`src/rtl/watch_mode_controller_if.sv`:
```
// ============================================================================
// Module  : watch_mode_controller_if
// Brief   : Button/switch inputs and indicator/strobe outputs of the watch
//           mode controller.
// Revision: 1.0 - initial release
// ============================================================================
`default_nettype none

interface watch_mode_controller_if;
  logic       i_up;
  logic       i_down;
  logic       i_left;
  logic       i_right;
  logic       i_watch_select;
  logic       i_edit;
  logic       o_run_stop;
  logic       o_clear;
  logic [1:0] o_edit_msec;
  logic [1:0] o_edit_sec;
  logic [1:0] o_edit_min;
  logic [1:0] o_edit_hour;
  logic [3:0] LED;

  modport master (
    output i_up, i_down, i_left, i_right, i_watch_select, i_edit,
    input  o_run_stop, o_clear, o_edit_msec, o_edit_sec, o_edit_min,
           o_edit_hour, LED
  );

  modport slave (
    input  i_up, i_down, i_left, i_right, i_watch_select, i_edit,
    output o_run_stop, o_clear, o_edit_msec, o_edit_sec, o_edit_min,
           o_edit_hour, LED
  );
endinterface

`default_nettype wire

```
`src/rtl/watch_mode_controller.sv`:
```
// ============================================================================
// Module  : watch_mode_controller
// Brief   : Stopwatch run/stop/clear FSM, watch edit FSM with field pointer,
//           up/down edit strobes with auto-repeat, and indicator LEDs.
// Revision: 1.0 - initial release
// ============================================================================
`default_nettype none

module watch_mode_controller #(
  parameter int HOLD_CYCLES   = 50_000_000,
  parameter int REPEAT_CYCLES = 10_000_000
) (
  input  wire logic             clk,
  input  wire logic             reset,
  watch_mode_controller_if.slave bus
);

  localparam int CNT_W = (HOLD_CYCLES > 1) ? $clog2(HOLD_CYCLES) : 1;
  localparam logic [CNT_W-1:0] HOLD_LAST   = CNT_W'(HOLD_CYCLES - 1);
  localparam logic [CNT_W-1:0] REPEAT_LAST = CNT_W'(REPEAT_CYCLES - 1);

  typedef enum logic [1:0] {
    SW_STOP  = 2'd0,
    SW_RUN   = 2'd1,
    SW_CLEAR = 2'd2
  } sw_state_t;

  typedef enum logic {
    ED_NORMAL = 1'b0,
    ED_EDIT   = 1'b1
  } ed_state_t;

  sw_state_t        sw_q, sw_d;
  ed_state_t        ed_q, ed_d;
  logic [3:0]       prev_q;
  logic [1:0]       ptr_q, ptr_d;
  logic [CNT_W-1:0] cnt_q, cnt_d;
  logic             phase_q, phase_d;
  logic             active_q, active_d;
  logic             dir_dn_q, dir_dn_d;
  logic             run_q, run_d;
  logic             clr_q, clr_d;
  logic [3:0][1:0]  edit_q, edit_d;
  logic [3:0]       led_q, led_d;

  logic [3:0] w_lvl;
  logic [3:0] w_ev;
  logic       w_up_ev, w_dn_ev, w_left_ev, w_right_ev;
  logic       w_in_edit;
  logic       w_strobe, w_strobe_dn;

  assign w_lvl      = {bus.i_up, bus.i_down, bus.i_left, bus.i_right};
  assign w_ev       = w_lvl & ~prev_q;
  assign w_up_ev    = w_ev[3];
  assign w_dn_ev    = w_ev[2];
  assign w_left_ev  = w_ev[1];
  assign w_right_ev = w_ev[0];

  always_ff @(posedge clk or negedge reset) begin
    if (!reset) begin
      sw_q     <= SW_STOP;
      ed_q     <= ED_NORMAL;
      prev_q   <= '0;
      ptr_q    <= 2'd1;
      cnt_q    <= '0;
      phase_q  <= 1'b0;
      active_q <= 1'b0;
      dir_dn_q <= 1'b0;
      run_q    <= 1'b0;
      clr_q    <= 1'b0;
      edit_q   <= '0;
      led_q    <= '0;
    end else begin
      sw_q     <= sw_d;
      ed_q     <= ed_d;
      prev_q   <= w_lvl;
      ptr_q    <= ptr_d;
      cnt_q    <= cnt_d;
      phase_q  <= phase_d;
      active_q <= active_d;
      dir_dn_q <= dir_dn_d;
      run_q    <= run_d;
      clr_q    <= clr_d;
      edit_q   <= edit_d;
      led_q    <= led_d;
    end
  end

  always_comb begin
    sw_d = sw_q;
    unique case (sw_q)
      SW_STOP: begin
        if (bus.i_watch_select && w_right_ev)     sw_d = SW_RUN;
        else if (bus.i_watch_select && w_left_ev) sw_d = SW_CLEAR;
      end
      SW_RUN: begin
        if (bus.i_watch_select && w_right_ev) sw_d = SW_STOP;
      end
      SW_CLEAR: sw_d = SW_STOP;
      default:  sw_d = SW_STOP;
    endcase
  end

  always_comb begin
    ed_d  = ed_q;
    ptr_d = ptr_q;
    unique case (ed_q)
      ED_NORMAL: begin
        if (bus.i_edit && !bus.i_watch_select) begin
          ed_d  = ED_EDIT;
          ptr_d = 2'd1;
        end
      end
      ED_EDIT: begin
        if (!bus.i_edit || bus.i_watch_select) begin
          ed_d = ED_NORMAL;
        end else if (w_left_ev && !w_right_ev) begin
          ptr_d = ptr_q + 2'd1;
        end else if (w_right_ev && !w_left_ev) begin
          ptr_d = ptr_q - 2'd1;
        end
      end
      default: ed_d = ED_NORMAL;
    endcase
  end

  // Strobes only while EDIT is both current and retained this cycle.
  assign w_in_edit = (ed_q == ED_EDIT) && (ed_d == ED_EDIT);

  always_comb begin
    w_strobe    = 1'b0;
    w_strobe_dn = 1'b0;
    cnt_d       = cnt_q;
    phase_d     = phase_q;
    active_d    = active_q;
    dir_dn_d    = dir_dn_q;
    if (!w_in_edit || (bus.i_up && bus.i_down)) begin
      cnt_d    = '0;
      phase_d  = 1'b0;
      active_d = 1'b0;
    end else if (w_up_ev || w_dn_ev) begin
      w_strobe    = 1'b1;
      w_strobe_dn = w_dn_ev;
      dir_dn_d    = w_dn_ev;
      active_d    = 1'b1;
      cnt_d       = '0;
      phase_d     = 1'b0;
    end else if (active_q && (dir_dn_q ? bus.i_down : bus.i_up)) begin
      if ((!phase_q && cnt_q == HOLD_LAST) || (phase_q && cnt_q == REPEAT_LAST)) begin
        w_strobe    = 1'b1;
        w_strobe_dn = dir_dn_q;
        cnt_d       = '0;
        phase_d     = 1'b1;
      end else begin
        cnt_d = cnt_q + 1'b1;
      end
    end else begin
      cnt_d    = '0;
      phase_d  = 1'b0;
      active_d = 1'b0;
    end
  end

  always_comb begin
    run_d  = (sw_d == SW_RUN);
    clr_d  = (sw_d == SW_CLEAR);
    edit_d = '0;
    if (w_strobe) begin
      edit_d[ptr_d] = w_strobe_dn ? 2'b11 : 2'b01;
    end
    led_d = 4'b0000;
    if (bus.i_watch_select) begin
      led_d = {3'b000, (sw_d == SW_RUN)};
    end else if (ed_d == ED_EDIT) begin
      led_d = 4'b0001 << ptr_d;
    end
  end

  assign bus.o_run_stop  = run_q;
  assign bus.o_clear     = clr_q;
  assign bus.o_edit_msec = edit_q[0];
  assign bus.o_edit_sec  = edit_q[1];
  assign bus.o_edit_min  = edit_q[2];
  assign bus.o_edit_hour = edit_q[3];
  assign bus.LED         = led_q;

endmodule

`default_nettype wire

```
`src/flat_wrapper.sv`:
```
// flat-port wrapper written by rule: the top's interface ports become plain ports
module watch_mode_controller_flat 
#(
  parameter int HOLD_CYCLES   = 50_000_000,
  parameter int REPEAT_CYCLES = 10_000_000
)
  (clk, reset, bus_i_up, bus_i_down, bus_i_left, bus_i_right, bus_i_watch_select, bus_i_edit, bus_o_run_stop, bus_o_clear, bus_o_edit_msec, bus_o_edit_sec, bus_o_edit_min, bus_o_edit_hour, bus_LED);
  watch_mode_controller_if bus_i ();
  input  wire logic clk;
  input  wire logic reset;
  input wire logic [$bits(bus_i.i_up)-1:0] bus_i_up;
  input wire logic [$bits(bus_i.i_down)-1:0] bus_i_down;
  input wire logic [$bits(bus_i.i_left)-1:0] bus_i_left;
  input wire logic [$bits(bus_i.i_right)-1:0] bus_i_right;
  input wire logic [$bits(bus_i.i_watch_select)-1:0] bus_i_watch_select;
  input wire logic [$bits(bus_i.i_edit)-1:0] bus_i_edit;
  output wire logic [$bits(bus_i.o_run_stop)-1:0] bus_o_run_stop;
  output wire logic [$bits(bus_i.o_clear)-1:0] bus_o_clear;
  output wire logic [$bits(bus_i.o_edit_msec)-1:0] bus_o_edit_msec;
  output wire logic [$bits(bus_i.o_edit_sec)-1:0] bus_o_edit_sec;
  output wire logic [$bits(bus_i.o_edit_min)-1:0] bus_o_edit_min;
  output wire logic [$bits(bus_i.o_edit_hour)-1:0] bus_o_edit_hour;
  output wire logic [$bits(bus_i.LED)-1:0] bus_LED;
  assign bus_i.i_up = bus_i_up;
  assign bus_i.i_down = bus_i_down;
  assign bus_i.i_left = bus_i_left;
  assign bus_i.i_right = bus_i_right;
  assign bus_i.i_watch_select = bus_i_watch_select;
  assign bus_i.i_edit = bus_i_edit;
  assign bus_o_run_stop = bus_i.o_run_stop;
  assign bus_o_clear = bus_i.o_clear;
  assign bus_o_edit_msec = bus_i.o_edit_msec;
  assign bus_o_edit_sec = bus_i.o_edit_sec;
  assign bus_o_edit_min = bus_i.o_edit_min;
  assign bus_o_edit_hour = bus_i.o_edit_hour;
  assign bus_LED = bus_i.LED;
  watch_mode_controller #(.HOLD_CYCLES(HOLD_CYCLES), .REPEAT_CYCLES(REPEAT_CYCLES)) u_core (.clk(clk), .reset(reset), .bus(bus_i));
endmodule
```
`config.mk`:
```
export PLATFORM = ihp-sg13g2
export DESIGN_NAME = watch_mode_controller_flat
export DESIGN_NICKNAME = d
export VERILOG_FILES = /design/src/rtl/watch_mode_controller_if.sv /design/src/rtl/watch_mode_controller.sv /design/src/flat_wrapper.sv
export SDC_FILE = /design/constraint.sdc
export NUM_CORES = 1
export LEC_CHECK = 0
export BUFFER_PORTS_ARGS = -buffer_cell sg13g2_buf_2
export CAP_MARGIN = 20
export CORE_MARGIN = 24
export CORE_UTILIZATION = 56
export DETAILED_ROUTE_END_ITERATION = 8
export GPL_TIMING_DRIVEN = 0
export PLACE_DENSITY = 0.91
export SYNTH_ARGS = -nofsm -noshare
export SYNTH_HDL_FRONTEND = slang
export SYNTH_SLANG_ARGS = --single-unit
```
`constraint.sdc`:
```
create_clock -name clk -period 3.4 [get_ports clk]
set_clock_uncertainty 0.05 [all_clocks]
set_input_delay 0.51 -clock clk [delete_from_list [all_inputs] [get_ports clk]]
set_output_delay 0.51 -clock clk [all_outputs]
set_load 0.01 [all_outputs]
```
# Word-level counts from Yosys, hierarchy flattened
# Index checks and enable logic that the tools add are counted.
word_totals:
  ff_bits: 52
  input_bits: 8
  output_inout_bits: 14
  word_cells: 94
classes:
  n_addsub: 3
  magnitude_cmp: 2
  eq_ne: 7
  n_shift: 1
  muxes: 38
  bitwise_logic: 5
  reduce_logical: 23
op_table:
  columns: ["op", "count"]
  rows:
  - ["$mux 26", 4]
  - ["$add 26x1->26 const B", 1]
  - ["$eq 26x24->1 const B", 1]
  - ["$eq 26x26->1 const B", 1]
  - ["$mux 1", 18]
  - ["$mux 2", 9]
  - ["$logic_and 1x1->1", 11]
  - ["$and 8x8->8", 1]
  - ["$mux 4", 2]
  - ["$mux 8", 1]
  - ["$pmux 2 s2", 2]
  - ["$logic_not 1->1", 6]
  - ["$and 4x4->4", 1]
  - ["$demux 2 s2", 1]
  - ["$eq 2x1->1 const B", 2]
  - ["$logic_or 1x1->1", 4]
  - ["$ne 4x2->1 const B", 1]
  - ["$not 4->4", 1]
  - ["$shl 1x2->4 const A", 1]
  - ["$lt 2x3->1 const B", 1]
  - ["$ne 3x1->1 const B", 1]
  - ["$add 2x1->2 const B", 1]
  - ["$eq 2x2->1 const B", 1]
  - ["$ge 2x1->1 const B", 1]
  - ["other kinds (5)", 6]

# Logic depth before layout (Yosys ltp)
depth:
  depth_word: 14
  ltp_mapped: 7
  ltp_nobuf: 6

# Worst setup path before layout
# No wires, ideal clock.
synth_timing:
  path_kind: "input-to-reg"
  start: "in bus_i_watch_select"
  end: "reg u_core.cnt_q[21]"
  setup_ps: 122
  arrival_time_ps: 1333
  required_time_ps: 3228
  slack_ps: 1894
  stages: 7
  path_buffers: 1
  cell_sequence: "nand2b_1 > inv_2 > nand3_1 > or3_1 > a21o_1 > buf_4 > nor2_1"
synth_between:
  elab_chain_len: 8
  word_cells_on_any_way: 10
  cone_classes: "mux: 4; reduce/logical: 6"
synth_lines:
  columns: ["element", "line", "text"]
  rows:
  - ["start: declaration", "flat_wrapper.sv:15", "input wire logic [$bits(bus_i.i_watch_select)-1:0] bus_i_watch_select;"]
  - ["$logic_not 1->1", "watch_mode_controller.sv:109", "if (bus.i_edit && !bus.i_watch_select) begin"]
  - ["$logic_and 1x1->1", "watch_mode_controller.sv:109", null]
  - ["$mux 1", "watch_mode_controller.sv:109", null]
  - ["$pmux 1 s2 (*)", "watch_mode_controller.sv:107", "unique case (ed_q)"]
  - ["named net u_core.ed_d", "watch_mode_controller.sv:34", "ed_state_t ed_q, ed_d;"]
  - ["$logic_and 1x1->1 (*)", "watch_mode_controller.sv:128", "assign w_in_edit = (ed_q == ED_EDIT) && (ed_d == ED_EDIT);"]
  - ["$logic_not 1->1 (*)", "watch_mode_controller.sv:137", "if (!w_in_edit || (bus.i_up && bus.i_down)) begin"]
  - ["$logic_or 1x1->1 (*)", "watch_mode_controller.sv:137", null]
  - ["$mux 26 (*)", "watch_mode_controller.sv:137", null]
  - ["named net u_core.cnt_d[21]", "watch_mode_controller.sv:37", "logic [CNT_W-1:0] cnt_q, cnt_d;"]
  - ["end signal: assignment", "watch_mode_controller.sv:78", "cnt_q <= cnt_d;"]
  - ["end: declaration", "watch_mode_controller.sv:37", null]
# The timed path passes the listed nets; every way through them passes the cells marked *.
# A chain may end at the register's enable or synchronous reset.

# Worst setup path in the final report
layout_timing:
  start: "in bus_i_watch_select"
  end: "reg u_core.cnt_q[19]"
# Same word-level chain as after synthesis.

==> results.json <==
{
  "cp-end-kind": "flop",
  "synthCells": 229,
  "multi_input_area_um2": 1710,
  "wl_metal3_mm": 2.84,
  "drt_iter0_markers": 133,
  "power_switching_share_pct": 15.3,
  "wl_mm": 6.70,
  "drv_fanout": 0,
  "tns_ns": 0,
  "synth_area_um2": 4260,
  "min_path_type": "flop to flop",
  "cts_sinks": 50,
  "numCtsBuffers": 9,
  "cp.required_ns": 3.45,
  "wl_metal4_um": 235,
  "ys_types": 31,
  "busiest_layer": "Metal2",
  "grt_pass1_wl_mm": 11.0,
  "final_util_pct": 65.2,
  "p_leak_uw": 0.183,
  "cts_buffer_depth": 2,
  "place_congestion": 0.468,
  "grt_pass1_vias": 1813,
  "io_pins": 22,
  "run_status": "finished, final reports clean",
  "relSlewSlack_pct": 87.8,
  "routed_via_density": 6.51,
  "hold_slack_ns": 0.235,
  "hpwl_mm": 5.17,
  "critPathMaxFanout": 8,
  "track_usage_pct": 5.32,
  "min_period_ns": 1.73,
  "rows": 22,
  "dpl_cell_area_um2": 4550,
  "n_fill_cell": 333,
  "regArea_um2": 2450,
  "synth_top_area_share_pct": 57.5,
  "yosys-top-cells-count": "dfrbpq_1, nor2_1, nand2_1, xor2_1",
  "use_metal4_pct": 0.153,
  "rsz0062_at_grt": "no",
  "clock.fmax_mhz": 580,
  "clock_latency_ns": 0.23,
  "slew_violations": 0,
  "combPwrFrac_pct": 5.8,
  "critPathLaunchType": "input pin",
  "die_y_um": 135,
  "grt_overflow": 0,
  "yosys_warnings": 1,
  "switching_power_uw": 170,
  "antenna_cells": 0,
  "seqPwrFrac_pct": 74.0,
  "initial_utilization_pct": 59.0,
  "hold_viol_final": 0,
  "yosysMostFrequentCell": "dfrbpq_1",
  "syn_avg_cell_area_um2": 18.6,
  "arrival_ns": 1.77,
  "drive_above_1_share_pct": 12.9,
  "worst_pin_slew_ns": 0.306,
  "hold_buffers": 0,
  "cts_tree": "done",
  "dieWidth_um": 135,
  "route.layer.metal2.wl_mm": 3.63,
  "drt_pass1_iterations": 4,
  "remaining_drc_errors": 0,
  "yosys.area.top_type": "dfrbpq_1",
  "routedWlPerCell_um": 24.1,
  "area_growth_pct": 10.5,
  "coreArea_um2": 7220,
  "cts.clk_slew.worst_paths_ns": 0.05,
  "worst_ir_drop_vdd_mv": 1.51,
  "cts_resized": 0,
  "yosysSeqAreaShare_pct": 57.5,
  "post-route-period-util_pct": 50.8,
  "cellPowerDensity_nw_per_um2": 236,
  "tapCellCount": 0,
  "portBuffers": 21,
  "setup_viol": 0,
  "cts-root-buf": "buf_4",
  "htree_levels": 3,
  "max-cap-violations": 0,
  "grt_util_metal3_pct": 8.12,
  "via_count": 1809,
  "final_cell_area_um2": 4710,
  "internal-power_uw": 941,
  "grt_max_degree": 9,
  "synth_nets": 237,
  "cts_setup_buffers": 0,
  "yosys_register_bits": 50,
  "finalNetCount": 282,
  "die_area_um2": 18300,
  "p_clk_share_pct": 20.2,
  "antenna_found_initial": 0,
  "synth_flop_cell": "dfrbpq_1",
  "synthTopCellsByArea": "dfrbpq_1, nor2_1, xor2_1",
  "path_class": "input pin to flop",
  "drt.antenna.violating_nets": 0,
  "grt_util_metal2_pct": 13.7
}
==> final timing paths <==
kind / end / slack (ns) / cells after the start / start
worst max-delay path: u_core.cnt_q[19]$_DFF_PN0_ / 1.67 / 9 / bus_i_watch_select
worst min-delay path: u_core.bus.o_clear$_DFF_PN0_ / 0.23 / 1 / u_core.bus.o_clear$_DFF_PN0_
worst max register to register: u_core.cnt_q[19]$_DFF_PN0_ / 1.75 / 7 / u_core.cnt_q[0]$_DFF_PN0_
worst min register to register: u_core.bus.o_clear$_DFF_PN0_ / 0.23 / 1 / u_core.bus.o_clear$_DFF_PN0_
max in group asynchronous: u_core.cnt_q[4]$_DFF_PN0_ / 2.24 / 4 / reset
min in group asynchronous: u_core.cnt_q[25]$_DFF_PN0_ / 0.51 / 2 / reset
==> power by group through the flow <==
stage | sequential, uW | clock, uW | combinational, uW
after floorplan | 833 | 0 | 33.2
after global placement | 832 | 0 | 56.3
after detailed placement | 833 | 0 | 62.9
after CTS | 822 | 231 | 63.3
after global routing | 822 | 254 | 70.2
final | 823 | 224 | 63.9
==> sequential cells by signal (all words and copies together), names as in the netlist <==
register and cells:
u_core.bus.o_edit_msec 2, u_core.phase_q 1, u_core.ptr_q 2, u_core.bus.o_edit_hour 2, u_core.bus.LED 4, u_core.bus.o_run_stop 1
u_core.active_q 1, u_core.bus.o_edit_sec 2, u_core.bus.o_clear 1, u_core.bus.o_edit_min 2, u_core.dir_dn_q 1, u_core.ed_q 1
u_core.cnt_q 26, u_core.prev_q 4
==> metal layers <==
layer | vias to the layer above | share of wire (%)
Metal5 | - | 0
Metal1 | 923 | -
Metal2 | 833 | 54
Metal4 | 0 | 3.5
Metal3 | 53 | 42
==> per-stage QoR <==
step,power (uW),setup WS [ns],std cells
3_5_place_dp,896,1.44,263
5_1_grt,1150,1.59,278
3_3_place_gp,888,1.68,250
6_report,1110,1.67,278
2_1_floorplan,866,1.89,229
4_1_cts,1120,1.68,278
==> worst max-delay path, stage by stage <==
cell      delay [ns]
buf_2           0.07
nand2b_1        0.13
inv_2           0.05
nand3_1         0.21
or3_1           0.24
a21o_1          0.19
buf_4           0.11
buf_1           0.15
nor2_1          0.11
==> logic make-up (layout without fill, tap and decap cells) <==
kind of cell	Yosys count	count (layout)	synth area share [%]
AND/OR/NAND/NOR	110	110	23.7
AO/OA/AOI/OAI	26	26	6.60
buffers and inverters	15	64	2.43
XOR/XNOR	25	25	8.52
flip-flops	50	50	57.5
multiplexers	3	3	1.28
==> layout make-up <==
| type | count | share of cell area [%] |
|---|---|---|
| inverters | 9 | 1.08 |
| repair buffers | 34 | 6.05 |
| multi-input cells | 164 | 36.3 |
| clock inverters | 6 | 0.694 |
| plain buffers | 6 | 1.12 |
| clock buffers | 9 | 2.77 |
| flip-flops and latches | 50 | 52.0 |
==> layout by cell type, fill, tap and decap left out, types with 8 or more instances in the layout <==
cell	Yosys	layout
nor2_1	30	30
nand3_1	10	10
inv_1	8	14
nand2_1	17	17
buf_1	4	17
xor2_1	15	15
nand4_1	8	8
and2_1	8	8
buf_4	1	10
buf_2	1	22
dfrbpq_1	50	50
o21ai_1	8	8
xnor2_1	10	10
(Power assumes the default switching activity.)
